**src/rtl/lsu_bus_master.sv**
```systemverilog
// Load/store unit bus master: turns CPU byte/half/word requests into word-aligned bus cycles,
// doing read-modify-write for sub-word stores and sign/zero extension for loads.
module lsu_bus_master #(
    parameter logic [31:0] DEV_BASE = 32'hFFFFF000
) (
    input  logic        clk,
    input  logic        rst_n,
    input  logic        req_valid,
    output logic        req_ready,
    input  logic        req_we,
    input  logic [1:0]  req_size,
    input  logic        req_unsigned,
    input  logic [31:0] req_addr,
    input  logic [31:0] req_wdata,
    output logic        resp_valid,
    output logic [31:0] resp_rdata,
    output logic        resp_err,
    output logic [31:0] bus_addr,
    output logic        bus_we,
    output logic [31:0] bus_wdata,
    input  logic [31:0] bus_rdata
);

    typedef enum logic [1:0] {IDLE, ACCESS, MERGE, RESP} state_t;

    localparam logic [1:0] SZ_BYTE = 2'b00;
    localparam logic [1:0] SZ_HALF = 2'b01;
    localparam logic [1:0] SZ_WORD = 2'b10;

    state_t      state;
    logic        we_q;
    logic [1:0]  size_q;
    logic        uns_q;
    logic [1:0]  off_q;
    logic [31:0] wdata_q;

    logic        req_err;
    logic [7:0]  sel_b;
    logic [15:0] sel_h;
    logic [31:0] load_data;
    logic [31:0] merge_data;

    // Sub-word stores to device space are rejected: devices cannot tolerate the read half of an RMW.
    always_comb begin
        // NOTE: every combinational output gets a default first so no path leaves it unassigned (no latch).
        req_err = 1'b0;
        case (req_size)
            SZ_HALF: req_err = req_addr[0];
            SZ_WORD: req_err = |req_addr[1:0];
            2'b11:   req_err = 1'b1;
            default: req_err = 1'b0;
        endcase
        if (req_we && req_size != SZ_WORD && req_addr >= DEV_BASE)
            req_err = 1'b1;
    end

    always_comb begin
        sel_b      = bus_rdata[{off_q, 3'b000} +: 8];
        sel_h      = bus_rdata[{off_q[1], 4'b0000} +: 16];
        load_data  = bus_rdata;
        merge_data = bus_rdata;
        case (size_q)
            SZ_BYTE: begin
                load_data = uns_q ? {24'h0, sel_b} : {{24{sel_b[7]}}, sel_b};
                merge_data[{off_q, 3'b000} +: 8] = wdata_q[7:0];
            end
            SZ_HALF: begin
                load_data = uns_q ? {16'h0, sel_h} : {{16{sel_h[15]}}, sel_h};
                merge_data[{off_q[1], 4'b0000} +: 16] = wdata_q[15:0];
            end
            default: ;
        endcase
    end

    // All outputs are registered and set on the edge that enters the state they belong to.
    always_ff @(posedge clk or negedge rst_n) begin
        if (!rst_n) begin
            state      <= IDLE;
            req_ready  <= 1'b1;
            resp_valid <= 1'b0;
            resp_err   <= 1'b0;
            resp_rdata <= 32'h0;
            bus_addr   <= 32'h0;
            bus_we     <= 1'b0;
            bus_wdata  <= 32'h0;
            we_q       <= 1'b0;
            size_q     <= 2'b00;
            uns_q      <= 1'b0;
            off_q      <= 2'b00;
            wdata_q    <= 32'h0;
        end else begin
            // NOTE: sequential state uses non-blocking assignments so every register sees pre-edge values.
            resp_valid <= 1'b0;
            resp_err   <= 1'b0;
            resp_rdata <= 32'h0;
            case (state)
                IDLE: begin
                    if (req_valid) begin
                        req_ready <= 1'b0;
                        we_q      <= req_we;
                        size_q    <= req_size;
                        uns_q     <= req_unsigned;
                        off_q     <= req_addr[1:0];
                        wdata_q   <= req_wdata;
                        if (req_err) begin
                            state      <= RESP;
                            resp_valid <= 1'b1;
                            resp_err   <= 1'b1;
                        end else begin
                            state     <= ACCESS;
                            bus_addr  <= {req_addr[31:2], 2'b00};
                            bus_we    <= req_we && req_size == SZ_WORD;
                            bus_wdata <= (req_we && req_size == SZ_WORD) ? req_wdata : 32'h0;
                        end
                    end
                end
                ACCESS: begin
                    if (we_q && size_q != SZ_WORD) begin
                        state     <= MERGE;
                        bus_we    <= 1'b1;
                        bus_wdata <= merge_data;
                    end else begin
                        state      <= RESP;
                        resp_valid <= 1'b1;
                        resp_rdata <= we_q ? 32'h0 : load_data;
                        bus_addr   <= 32'h0;
                        bus_we     <= 1'b0;
                        bus_wdata  <= 32'h0;
                    end
                end
                MERGE: begin
                    state      <= RESP;
                    resp_valid <= 1'b1;
                    bus_addr   <= 32'h0;
                    bus_we     <= 1'b0;
                    bus_wdata  <= 32'h0;
                end
                RESP: begin
                    state     <= IDLE;
                    req_ready <= 1'b1;
                end
                default: state <= IDLE;
            endcase
        end
    end

endmodule

```
**config.mk**
```make
export PLATFORM = ihp-sg13g2
export DESIGN_NAME = lsu_bus_master
export DESIGN_NICKNAME = d
export VERILOG_FILES = /design/src/rtl/lsu_bus_master.sv
export SDC_FILE = /design/constraint.sdc
export NUM_CORES = 1
export LEC_CHECK = 0
export ABC_AREA = 1
export ABC_CLOCK_PERIOD_IN_PS = 1900
export BUFFER_PORTS_ARGS = -buffer_cell sg13g2_buf_1
export CORE_ASPECT_RATIO = 0.6
export CORE_MARGIN = 20
export CORE_UTILIZATION = 40
export DETAILED_ROUTE_END_ITERATION = 16
export MAX_ROUTING_LAYER = Metal4
export SLEW_MARGIN = 20
export SYNTH_ARGS = -nofsm -noshare
export SYNTH_HDL_FRONTEND = slang
export SYNTH_SLANG_ARGS = --single-unit
```
**constraint.sdc**
```tcl
create_clock -name clk -period 1.9 [get_ports clk]
set_clock_uncertainty 0.1 [all_clocks]
set_input_delay 0.19 -clock clk [delete_from_list [all_inputs] [get_ports clk]]
set_output_delay 0.19 -clock clk [all_outputs]
set_load 0.02 [all_outputs]
```
* Yosys cells after proc, flatten, opt, wreduce, memory -nomap -nowiden
Index checks and enable logic that the tools add are counted.
** Word-level totals
- Register bits after elaboration :: 124
- Word-level logic and storage cells :: 82
- Output and inout port bits :: 100
- Bits of input ports :: 103
** Cells by class
- Equal/unequal tests :: 12
- $add $sub $neg :: 2
- Reductions and logical operators :: 13
- Order comparisons :: 1
- Multiplexer cells :: 35
- Shift-type cells :: 6
** Operator list (number)
- two-way mux 32 bit :: 12
- one-hot mux 32 bit (3 select lines) :: 2
- one-hot mux 32 bit (2 select lines) :: 2
- bitwise mux 32 bit :: 2
- greater-or-equal comparator 32 bit (second input constant) :: 1
- variable shift 16 x 7 -> 32 bit (first input constant) :: 1
- variable shift 8 x 7 -> 32 bit (first input constant) :: 1
- indexed part select 16 x 7 -> 32 bit :: 1
- indexed part select 32 x 6 -> 16 bit :: 1
- indexed part select 32 x 6 -> 8 bit :: 1
- indexed part select 8 x 7 -> 32 bit :: 1
- negator 5 -> 7 bit :: 2
- two-way mux 1 bit :: 10
- != test 2 bit (second input constant) :: 5
- one-hot mux 1 bit (3 select lines) :: 3
- == test 2 bit (second input constant) :: 4
- one-hot mux 2 bit (4 select lines) :: 1
- == test 2 x 1 -> 1 bit (second input constant) :: 3
- logical AND 1 bit :: 4
- zero test 2 bit :: 2
- two-way mux 2 bit :: 2
- AND reduction 2 bit :: 2
- AND reduction 4 bit :: 1
- AND reduction 3 bit :: 1
- 4 further kinds :: 4

* Depth between registers and ports, before layout
Gate-level depths: netlist of run 1.
- Depth in word-level cells :: 7
- Gate-level depth with buffers :: 12
- Gate-level depth less buffers :: 10

* Least setup slack after synthesis of run 1
No wires, ideal clock.
- Path type :: register -> register
- Start :: register size_q[1]
- End :: register resp_rdata[26]
- Arrival time :: 0.922 ns
- Cell stages (with the launch flop) :: 11
- Clock period less this slack :: 1.145 ns
- Path buffers :: 3
- Library setup time :: 0.123 ns
- Setup slack :: 0.755 ns
- Required time :: 1.677 ns
- Path through :: dfrbpq_1 -> buf_16 -> inv_2 -> nand3_1 -> buf_2 -> o21ai_1 -> nand2_2 -> nand2_2 -> buf_8 -> nor2b_2 -> nor2_2
** Between the ends
- Cells in the longest elaborated chain, start to end :: 5
** Ends and longest elaborated chain
- from (decl) :: line 32 : logic [1:0] size_q;
- from (signal assigned) :: line 101 : size_q <= req_size;
- == test 2 x 1 -> 1 bit or zero test 2 bit (tied branches) :: line 62 : case (size_q)
- one-hot mux 32 bit (2 select lines) :: line 62
- two-way mux 32 bit :: line 125 : resp_rdata <= we_q ? 32'h0 : load_data;
- two-way mux 32 bit * :: line 118 : if (we_q && size_q != SZ_WORD) begin
- two-way mux 32 bit * :: line 96 : case (state)
- to (signal assigned) :: line 125
- to (decl) :: line 16 : output logic [31:0] resp_rdata,
Mark *: on every way between the ends. The rest lies on a longest branch, timed or not.
A chain may end at the register's enable or synchronous reset.

* Final worst setup path of run 1
- Start :: input port req_addr[26]
- End :: register bus_addr[29]
** Between the ends
- Cells in the longest elaborated chain, start to end :: 5
** Ends and longest elaborated chain
- from (decl) :: line 13 : input logic [31:0] req_addr,
- greater-or-equal comparator 32 bit :: line 53 : if (req_we && req_size != SZ_WORD && req_addr >= DEV_BASE)
- logical AND 1 bit :: line 53
- two-way mux 1 bit :: line 53
- != test 2 bit (no line)
- AND reduction 4 bit (no line)
- to (signal assigned) :: line 111 : bus_addr <= {req_addr[31:2], 2'b00};
- to (decl) :: line 18 : output logic [31:0] bus_addr,
No other way between the ends.

==> results.cfg, run 1 <==
[run_status]
status = complete, but fails checks
violations = fanout limit

[synth]
synth_xor_area_share_pct = 0
synth.distinct_cells = 28
synth_area_leaders = dfrbpq_1, nand2_1, nand3_1
ys_seq_area_share_pct = 48.8
yosys.area_share.simple_pct = 34.5
netlist_area_mm2 = 0.0122
netlist_instances = 859
synth.most_common_cell = nand2_1
synth_seq_cells = 122
synth.area.mux_share_pct = 1.48
synth_top_area_cell = dfrbpq_1
synth_top_area_share_pct = 48.8
ys.flop_type = dfrbpq_1
syn_avg_cell_area_um2 = 14.2
synth_compound_area_share_pct = 7.34
synth_common_cells = nand2_1, dfrbpq_1, nand3_1
ys_warn_count = 1
synth_comb_area_leader = simple AND/OR/NAND/NOR gates

[global_routing]
grt_pass1_vias = 7468
grt_max_degree = 17
grt_overflow_total = 0
grt_pass1_wl_mm = 51.7
grtUsageTotal_pct = 13.4
antenna_found_initial = 0

[critical_path]
start_kind = input port
crit_fanout = 8
worstPathArrival_ns = 1.76
r2r_end = bus_wdata[19]$_DFFE_PN0P_
max_stage_delay_ns = 0.35
crit_top_cell = nand2_1
reg2regPathDepth = 9
regToRegSetupSlack_ns = 0.37
crit_path_end_kind = flop
slowest_stage = dlygate4sd3_1
crit_chain = dlygate4sd3_1 > buf_1 > nand2_1 > nor2_1 > nand2_1 > nor2_1 > nand2_1 > nand2_1 > nand2_2 > buf_1 > buf_1 > buf_1 > nand3_1 > nand2_1
critical_path_required_ns = 2.05
worstReg2RegStart = off_q[1]$_DFFE_PN0P_
path_buf_inv = 5
path_delay_family = buffers and inverters
critical_path_class = input port to flop

[timing]
max_freq_mhz = 619
hold_viol = 0
maxSlewViolCount = 0
rsz0062_at_grt = false
tightest_slew_ns = 0.414
whs_ns = 0.0157
min_period_ns = 1.61
drv_fanout = 1
setup_viol = 0
period_share_pct = 85.0
slew-limit-headroom_pct = 83.5
fin_tns_setup_ns = 0

[final_layout]
n_antenna_cell = 0
nNetsFinal = 1337
fillers = 1711
synthToLayoutAreaGrowth_pct = 35.8
drive_gt1_share_pct = 8.32

[clock_tree]
cts_htree_levels = 5
root_buffer = buf_8
cts-buffers-inserted = 49
clk_latency_ns = 0.37
cts-resized-gates = 0
cts_tree = done
path_clk_slew_ns = 0.02
cts_sinks = 122
cts.path.max_buffers = 3

[hold_path]
hold_start = req_wdata[31]
hold_depth = 5
min_to = bus_wdata[31]$_DFFE_PN0P_
hp-class = input port to flop

[detailed_routing]
drtAntennaViolNets = 0
wl_mm = 34.2
wire_per_inst_um = 27.7
route.vias.total = 6872
route.detailed.drc = 0
viasPerCell = 5.55
drt_iter0_drc = 242
dr.pass1.iters = 5

[place]
portBuffers = 200
dp_hpwl_mm = 27.2
gp_congestion = 0.670

[floorplanning]
rows = 35
core_area_mm2 = 0.0298
die_y_um = 176
die_x_um = 266
die-area_mm2 = 0.0467
taps = 0
ios = 203
initial_core_util_pct = 41.0

[power]
max-vdd-ir-drop_mv = 24.8
p_per_area_mw_per_mm2 = 752
p_leak_nw = 931

[flow_run]
cap_violations = 0
worst reg2reg max path, stage by stage, from the launching register on:
cell and delay, ns:
dfrbpq_1 0.30, buf_2 0.18, nand2_1 0.19, nor2_2 0.17, buf_1 0.16, nand2_1 0.09, nand3_1 0.07, o21ai_1 0.05
nand3_1 0.06, nand2_1 0.05
metrics by stage:
| stage | power [mW] | instances | util, % | setup WS (ns) | cell area [µm²] |
|---|---|---|---|---|---|
| after global routing | 13.2 | 1238 | 55.7 | 0.114 | 16600 |
| after CTS | 12.5 | 1238 | 55.7 | 0.349 | 16600 |
| after detailed placement | 8.86 | 1101 | 46.1 | 0.336 | 13800 |
| after global placement | 8.85 | 1101 | 46.1 | 0.358 | 13800 |
| after floorplan | 7.74 | 860 | - | 0.755 | 12200 |
| final | 12.5 | 1238 | 55.7 | 0.285 | 16600 |
power by group:
part / switching [mW] / total (mW) / internal, mW
Sequential: 0.336 / 5.10 / 4.76
Combinational: 2.62 / 3.88 / 1.26
Clock: 1.04 / 3.54 / 2.50
Total: 3.99 / 12.5 / 8.52
routing by layer:
layer   track usage (%)  wire length, µm  share of wire [%]
Metal5                -                0                  0
Metal3             17.6            16900                 49
Metal4           0.0742              640                1.9
Metal2             21.4            16700                 49
worst max path at each step:
stage / slack (ns) / cells past startpoint / to / startpoint
floorplan: 0.75 / 10 / resp_rdata[26]$_DFF_PN0_ / size_q[1]$_DFFE_PN0P_
global placement: 0.36 / 13 / bus_addr[26]$_DFFE_PN0P_ / req_addr[31]
detailed placement: 0.34 / 13 / bus_addr[29]$_DFFE_PN0P_ / req_addr[23]
CTS: 0.35 / 14 / bus_addr[29]$_DFFE_PN0P_ / req_we
global route: 0.11 / 14 / bus_addr[23]$_DFFE_PN0P_ / req_addr[25]
finish: 0.29 / 14 / bus_addr[29]$_DFFE_PN0P_ / req_addr[26]
cells by family (layout without fill, tap and decap cells):
| group | after synthesis | count (layout) |
|---|---|---|
| AOI/OAI and AO/OA | 95 | 95 |
| buffers and inverters | 105 | 483 |
| DFF | 122 | 122 |
| muxes | 10 | 10 |
| other | 1 | 2 |
| and+or+nand+nor | 526 | 526 |
repair_timing:
item | CTS | global route
hold buffers | 82 | 0
setup buffers | 0 | 0
endpoints found under the setup margin | 0 | 0
endpoints found under the hold margin | 92 | 0
final cells by class:
type | count | area (µm²) | share of cell area (%)
Inverter | 51 | 301 | 1.81
Timing Repair Buffer | 377 | 3500 | 21.0
Clock inverter | 6 | 32.7 | 0.196
Sequential cell | 122 | 5980 | 35.9
Multi-Input combinational cell | 631 | 5300 | 31.9
Tie cell | 2 | 14.5 | 0.0873
Clock buffer | 49 | 1500 | 9.05
layout by cell type (no fill, tap or decap), drive strengths merged, types with 10 or more instances in the layout:
| cell type | synthesis | routed |
|---|---|---|
| nand2 | 335 | 335 |
| mux2 | 10 | 10 |
| a21oi | 42 | 42 |
| nor2b | 18 | 18 |
| nor2 | 56 | 56 |
| buf | 54 | 344 |
| nand2b | 13 | 13 |
| dfrbpq | 122 | 122 |
| dlygate4sd3 | 0 | 82 |
| inv | 51 | 57 |
| nand3 | 92 | 92 |
| o21ai | 41 | 41 |
sequential cells by signal, summed over array words and instances (netlist names), 2 cells and up:
signal      cells
wdata_q        16
bus_wdata      32
resp_rdata     32
size_q          2
bus_addr       30
state           2
off_q           2
(Power assumes the default switching activity.)
==> inputs of run 2 (changes only) <==
--- a/config.mk
+++ b/config.mk
@@ -5,14 +5,15 @@
 export SDC_FILE = /design/constraint.sdc
 export NUM_CORES = 1
 export LEC_CHECK = 0
-export ABC_AREA = 1
-export ABC_CLOCK_PERIOD_IN_PS = 1900
+export ABC_AREA = 0
+export ABC_CLOCK_PERIOD_IN_PS = 1300
 export BUFFER_PORTS_ARGS = -buffer_cell sg13g2_buf_1
 export CORE_ASPECT_RATIO = 0.6
 export CORE_MARGIN = 20
 export CORE_UTILIZATION = 40
 export DETAILED_ROUTE_END_ITERATION = 16
 export MAX_ROUTING_LAYER = Metal4
+export PLACE_DENSITY = 0.67
 export SLEW_MARGIN = 20
 export SYNTH_ARGS = -nofsm -noshare
 export SYNTH_HDL_FRONTEND = slang
==> constraint.sdc (replaced) <==
create_clock -name clk -period 1.3 [get_ports clk]
set_clock_uncertainty 0.1 [all_clocks]
set_input_delay 0.13 -clock clk [delete_from_list [all_inputs] [get_ports clk]]
set_output_delay 0.13 -clock clk [all_outputs]
set_load 0.02 [all_outputs]
==> results.cfg, run 2 <==
[run_status]
status = complete, but fails checks
violations = fanout limit, setup timing

[detailed_routing]
viasPerCell = 5.89
wl_metal2_mm = 17.1
wl_metal3_mm = 16.2
dr.pass1.iters = 4
metal4_length_mm = 1.48
route.detailed.drc = 0
wl_mm = 34.8
wire_per_inst_um = 31.4
drt_iter0_drc = 337
drtAntennaViolNets = 0
route.vias.total = 6532

[timing]
hold_viol = 0
whs_ns = 0.0351
fin_tns_setup_ns = -0.226
slew-limit-headroom_pct = 89.7
rsz0062_at_grt = true
setup_viol = 16
max_freq_mhz = 754
period_share_pct = 102
tightest_slew_ns = 0.258
drv_fanout = 1
min_period_ns = 1.33
maxSlewViolCount = 0
setup_ws_ns = -0.0261

[critical_path]
reg2regPathDepth = 7
crit_chain = or2_1 > a21oi_2 > nand3_1 > buf_1 > and3_2 > buf_8 > o21ai_1
max_stage_delay_ns = 0.20
crit_path_end_kind = flop
path_buf_inv = 2
slowest_stage = dfrbpq_2
worstReg2RegStart = state[0]$_DFFE_PN0P_
worstPathArrival_ns = 1.45
path_delay_family = simple AND/OR/NAND/NOR gates
regToRegSetupSlack_ns = -0.03
r2r_end = bus_addr[24]$_DFFE_PN0P_
critical_path_class = flop to flop
start_kind = flop
critical_path_required_ns = 1.42
crit_fanout = 8

[final_layout]
reg_top3 = bus_wdata (32), resp_rdata (32), bus_addr (30)
fillers = 1430
final_core_util_pct = 60.9
final-seq-area_mm2 = 0.00598
drive_gt1_share_pct = 12.6
layout_common_cells = buf_1, dfrbpq_1, dlygate4sd3_1
multiInputGateArea_mm2 = 0.00477
nNetsFinal = 1208
n_antenna_cell = 0
final_common_cell = buf_1
synthToLayoutAreaGrowth_pct = 47.9

[synth]
synth_common_cells = dfrbpq_1, mux2_1, o21ai_1
ys.flop_type = dfrbpq_1
netlist_area_mm2 = 0.0116
netlist_instances = 663
synth.most_common_cell = dfrbpq_1
syn_avg_cell_area_um2 = 17.6
synth_top_area_cell = dfrbpq_1
ys_warn_count = 1
synth_area_leaders = dfrbpq_1, mux2_1, o21ai_1
synth.distinct_cells = 33
synth_top_area_share_pct = 51.4
synth_seq_cells = 122
ys_seq_area_share_pct = 51.4

[global_routing]
grt_overflow_total = 0
grtUsageTotal_pct = 14.0
antenna_found_initial = 0
grt_pass1_wl_mm = 50.4
grt_pass1_vias = 6834
grt_max_degree = 17

[clock_tree]
cts_sinks = 122
clk_latency_ns = 0.36
cts_htree_levels = 5
path_clk_slew_ns = 0.03
cts-buffers-inserted = 49
root_buffer = buf_8
cts.path.max_buffers = 3
cts_tree = done

[floorplanning]
rows = 34
ios = 203
die_x_um = 260
taps = 0
initial_core_util_pct = 41.2
core_area_mm2 = 0.0283
die_y_um = 172
die-area_mm2 = 0.0448

[hold_path]
hp-class = input port to flop
hold_start = req_wdata[30]
hold_depth = 4
min_to = bus_wdata[30]$_DFFE_PN0P_

[power]
max-vdd-ir-drop_mv = 18.4
p_leak_nw = 840
p_per_area_mw_per_mm2 = 1190
p_total_mw = 20.5

[place]
portBuffers = 200
gp_congestion = 0.727
dp_slack_ns = -0.120
dp_hpwl_mm = 26.1

[flow_run]
cap_violations = 0
==> run 2: changes by cell type after synthesis, sizes merged, moves of 10 or more <==
cell,change
a21oi,+13
a22oi,+12
nand2,-290
o21ai,+23
nor2,-26
a21o,+27
nor4,+10
mux2,+55
nand3,-42
==> run 2: worst register-to-register path: cells and delay by family (launching register included) <==
kind	cells	stage delay (ns)
compound gates	2	0.20
buf+inv	2	0.23
flops	1	0.20
simple gates	3	0.46
==> run 2: cells by family (layout without fill, tap and decap cells) <==
group                     after synthesis  in the layout  synth area share (%)
other                                   1              2                0.0624
muxes                                  65             65                  10.1
buffers and inverters                 105            550                  8.28
xor gates and xnor gates                1              1                 0.125
and+or+nand+nor                       196            196                  15.0
DFF                                   122            122                  51.4
AOI/OAI and AO/OA                     173            173                  15.0
==> run 2: final cells by class <==
cell class	instances	area share, %
Timing Repair Buffer	451	27.1
Clock inverter	6	0.190
Clock buffer	49	8.74
Multi-Input combinational cell	435	27.7
Tie cell	2	0.0843
Inverter	44	1.40
Sequential cell	122	34.8
==> run 2: per-layer routing <==
layer	vias to the layer above	track usage [%]	part of all wire [%]
Metal4	0	0.494	4.2
Metal5	-	-	0
Metal2	3009	23.6	49
Metal3	229	17.0	47
Metal1	3294	-	-
==> run 2: stage by stage <==
stage | cell area [µm²] | instances
floorplan | 11600 | 664
global placement | 13800 | 953
detailed placement | 13800 | 954
CTS | 16900 | 1103
global route | 17200 | 1109
finish | 17200 | 1109
==> run 2: repair_timing <==
action                     CTS  global route
pin swaps                    5            13
setup endpoints to repair   37            91
hold endpoints to repair   108             1
gates resized for setup      9            48
hold buffers                93             1
setup buffers                1            11
==> run 2: how the worst max path moves through the flow <==
stage	startpoint	to	slack [ns]	cells after the start
3_3_place_gp	req_addr[15]	bus_addr[2]$_DFFE_PN0P_	-0.05	9
6_report	state[0]$_DFFE_PN0P_	bus_addr[24]$_DFFE_PN0P_	-0.03	7
4_1_cts	size_q[1]$_DFFE_PN0P_	bus_wdata[20]$_DFFE_PN0P_	0.001	7
2_1_floorplan	state[0]$_DFFE_PN0P_	bus_wdata[10]$_DFFE_PN0P_	0.07	9
5_1_grt	req_addr[29]	bus_addr[5]$_DFFE_PN0P_	-0.12	8
3_5_place_dp	req_addr[15]	bus_addr[4]$_DFFE_PN0P_	-0.12	9
==> run 2: report_power, final <==
part | switching (mW) | internal (mW)
Sequential | 0.661 | 7.29
Clock | 1.47 | 3.65
Combinational | 3.84 | 3.57
==> inputs of run 3 (changes only) <==
--- a/config.mk
+++ b/config.mk
@@ -8,12 +8,14 @@
 export ABC_AREA = 0
 export ABC_CLOCK_PERIOD_IN_PS = 1300
 export BUFFER_PORTS_ARGS = -buffer_cell sg13g2_buf_1
+export CELL_PAD_IN_SITES_DETAIL_PLACEMENT = 0
+export CELL_PAD_IN_SITES_GLOBAL_PLACEMENT = 2
 export CORE_ASPECT_RATIO = 0.6
 export CORE_MARGIN = 20
-export CORE_UTILIZATION = 40
+export CORE_UTILIZATION = 31
 export DETAILED_ROUTE_END_ITERATION = 16
 export MAX_ROUTING_LAYER = Metal4
-export PLACE_DENSITY = 0.67
+export PLACE_DENSITY_LB_ADDON = 0.1
 export SLEW_MARGIN = 20
 export SYNTH_ARGS = -nofsm -noshare
 export SYNTH_HDL_FRONTEND = slang
==> results.cfg, run 3 (synthesis results as in run 2) <==
[floorplanning]
die-area_mm2 = 0.0551
core_area_mm2 = 0.0359
die_x_um = 290
rows = 38
ios = 203
taps = 0
initial_core_util_pct = 32.5
die_y_um = 190

[hold_path]
hold_depth = 4
hp-class = input port to flop

[clock_tree]
cts.path.max_buffers = 3
root_buffer = buf_8
cts_sinks = 122
cts_htree_levels = 5
cts-buffers-inserted = 49
path_clk_slew_ns = 0.03
clk_latency_ns = 0.37
cts_tree = done

[detailed_routing]
wl_metal2_mm = 17.6
drt_iter0_drc = 213
wire_per_inst_um = 32.6
wl_mm = 36.5
route.vias.total = 6311
route.detailed.drc = 0
metal4_length_um = 664
drtAntennaViolNets = 0
viasPerCell = 5.63
dr.pass1.iters = 4
wl_metal3_mm = 18.3

[critical_path]
crit_chain = buf_2 > nor2b_2 > buf_4 > buf_8 > o21ai_1 > a21oi_1 > a21o_1 > mux2_1
start_kind = flop
crit_fanout = 8
crit_path_end_kind = flop
critical_path_class = flop to flop
worstPathArrival_ns = 1.41
critical_path_required_ns = 1.45
max_stage_delay_ns = 0.22
slowest_stage = dfrbpq_1
reg2regPathDepth = 8

[timing]
tightest_slew_ns = 0.342
whs_ns = 0.00512
max_freq_mhz = 790
hold_viol = 0
maxSlewViolCount = 0
min_period_ns = 1.27
slew-limit-headroom_pct = 86.4
drv_fanout = 1
setup_viol = 0
rsz0062_at_grt = true
period_share_pct = 97.4

[power]
p_per_area_mw_per_mm2 = 1190
p_total_mw = 20.6
p_leak_nw = 1290
max-vdd-ir-drop_mv = 11.0

[run_status]
status = complete, but fails checks
violations = fanout limit

[global_routing]
grt_max_degree = 17
grtUsageTotal_pct = 12.0
grt_pass1_vias = 6931
grt_pass1_wl_mm = 53.2
antenna_found_initial = 0
grt_overflow_total = 0

[final_layout]
reg_top3 = bus_wdata (32), resp_rdata (32), bus_addr (30)
synthToLayoutAreaGrowth_pct = 48.9
drive_gt1_share_pct = 14.1
nNetsFinal = 1219
final_core_util_pct = 48.3
layout_common_cells = buf_1, dfrbpq_1, dlygate4sd3_1
final_common_cell = buf_1
n_antenna_cell = 0

[place]
portBuffers = 200
gp_congestion = 0.667
dp_hpwl_mm = 29.7

[flow_run]
cap_violations = 0
-- run 3: cell count changes in the layout (fill, tap and decap cells not counted), sizes merged --
cell	delta
buf	+18
dlygate4sd2	-4
dlygate4sd3	-3
-- run 3: stage by stage --
| step | TNS [ns] | cells | area [µm²] | setup slack [ns] |
|---|---|---|---|---|
| 3_3_place_gp | -15.72 | 964 | 13900 | -0.292 |
| 5_1_grt | -0.169 | 1120 | 17300 | -0.0271 |
| 4_1_cts | 0 | 1108 | 17000 | 0.00478 |
| 6_report | 0 | 1120 | 17300 | 0.0340 |
| 3_5_place_dp | -14.26 | 964 | 13900 | -0.292 |
| 2_1_floorplan | 0 | 664 | 11600 | 0.0740 |
-- run 3: layer usage --
layer	vias up	part of all wire, %	global-route usage [%]
Metal5	-	0	-
Metal1	3323	-	-
Metal4	0	1.8	0.0393
Metal3	116	50	15.9
Metal2	2872	48	19.0
-- run 3: cell type report --
class	count	area, µm²
Sequential cell	122	5980
Tie cell	2	14.5
Clock inverter	6	32.7
Clock buffer	49	1500
Multi-Input combinational cell	435	4840
Fill cell	2134	18500
Timing Repair Buffer	462	4720
Inverter	44	240
-- run 3: power breakdown --
group / internal [mW] / switching, mW
Clock: 3.65 / 1.46
Combinational: 3.55 / 3.95
Sequential: 7.29 / 0.670
-- run 3: final timing paths --
| path | from | endpoint | slack [ns] |
|---|---|---|---|
| worst max-delay path | size_q[0]$_DFFE_PN0P_ | bus_wdata[20]$_DFFE_PN0P_ | 0.03 |
| worst min-delay path | req_wdata[25] | bus_wdata[25]$_DFFE_PN0P_ | 0.005 |
| worst max register to register | size_q[0]$_DFFE_PN0P_ | bus_wdata[20]$_DFFE_PN0P_ | 0.03 |
| worst min register to register | bus_addr[15]$_DFFE_PN0P_ | bus_addr[15]$_DFFE_PN0P_ | 0.20 |
| max in group asynchronous | rst_n | bus_wdata[24]$_DFFE_PN0P_ | 0.63 |
| min in group asynchronous | rst_n | bus_wdata[14]$_DFFE_PN0P_ | 0.13 |
-- run 3: repair_timing --
item,4_1_cts,5_1_grt
gates resized for setup,18,46
hold endpoints to repair,105,0
setup buffers,2,13
pin swaps,2,9
hold buffers,87,0
setup endpoints to repair,58,78
-- run 3: critical path, delay by kind of cell, from the launching register on --
family                 cells  cell delay (ns)
DFF                        1             0.22
and+or+nand+nor            1             0.06
AOI/OAI and AO/OA          3             0.35
buffers and inverters      3             0.30
muxes                      1             0.11
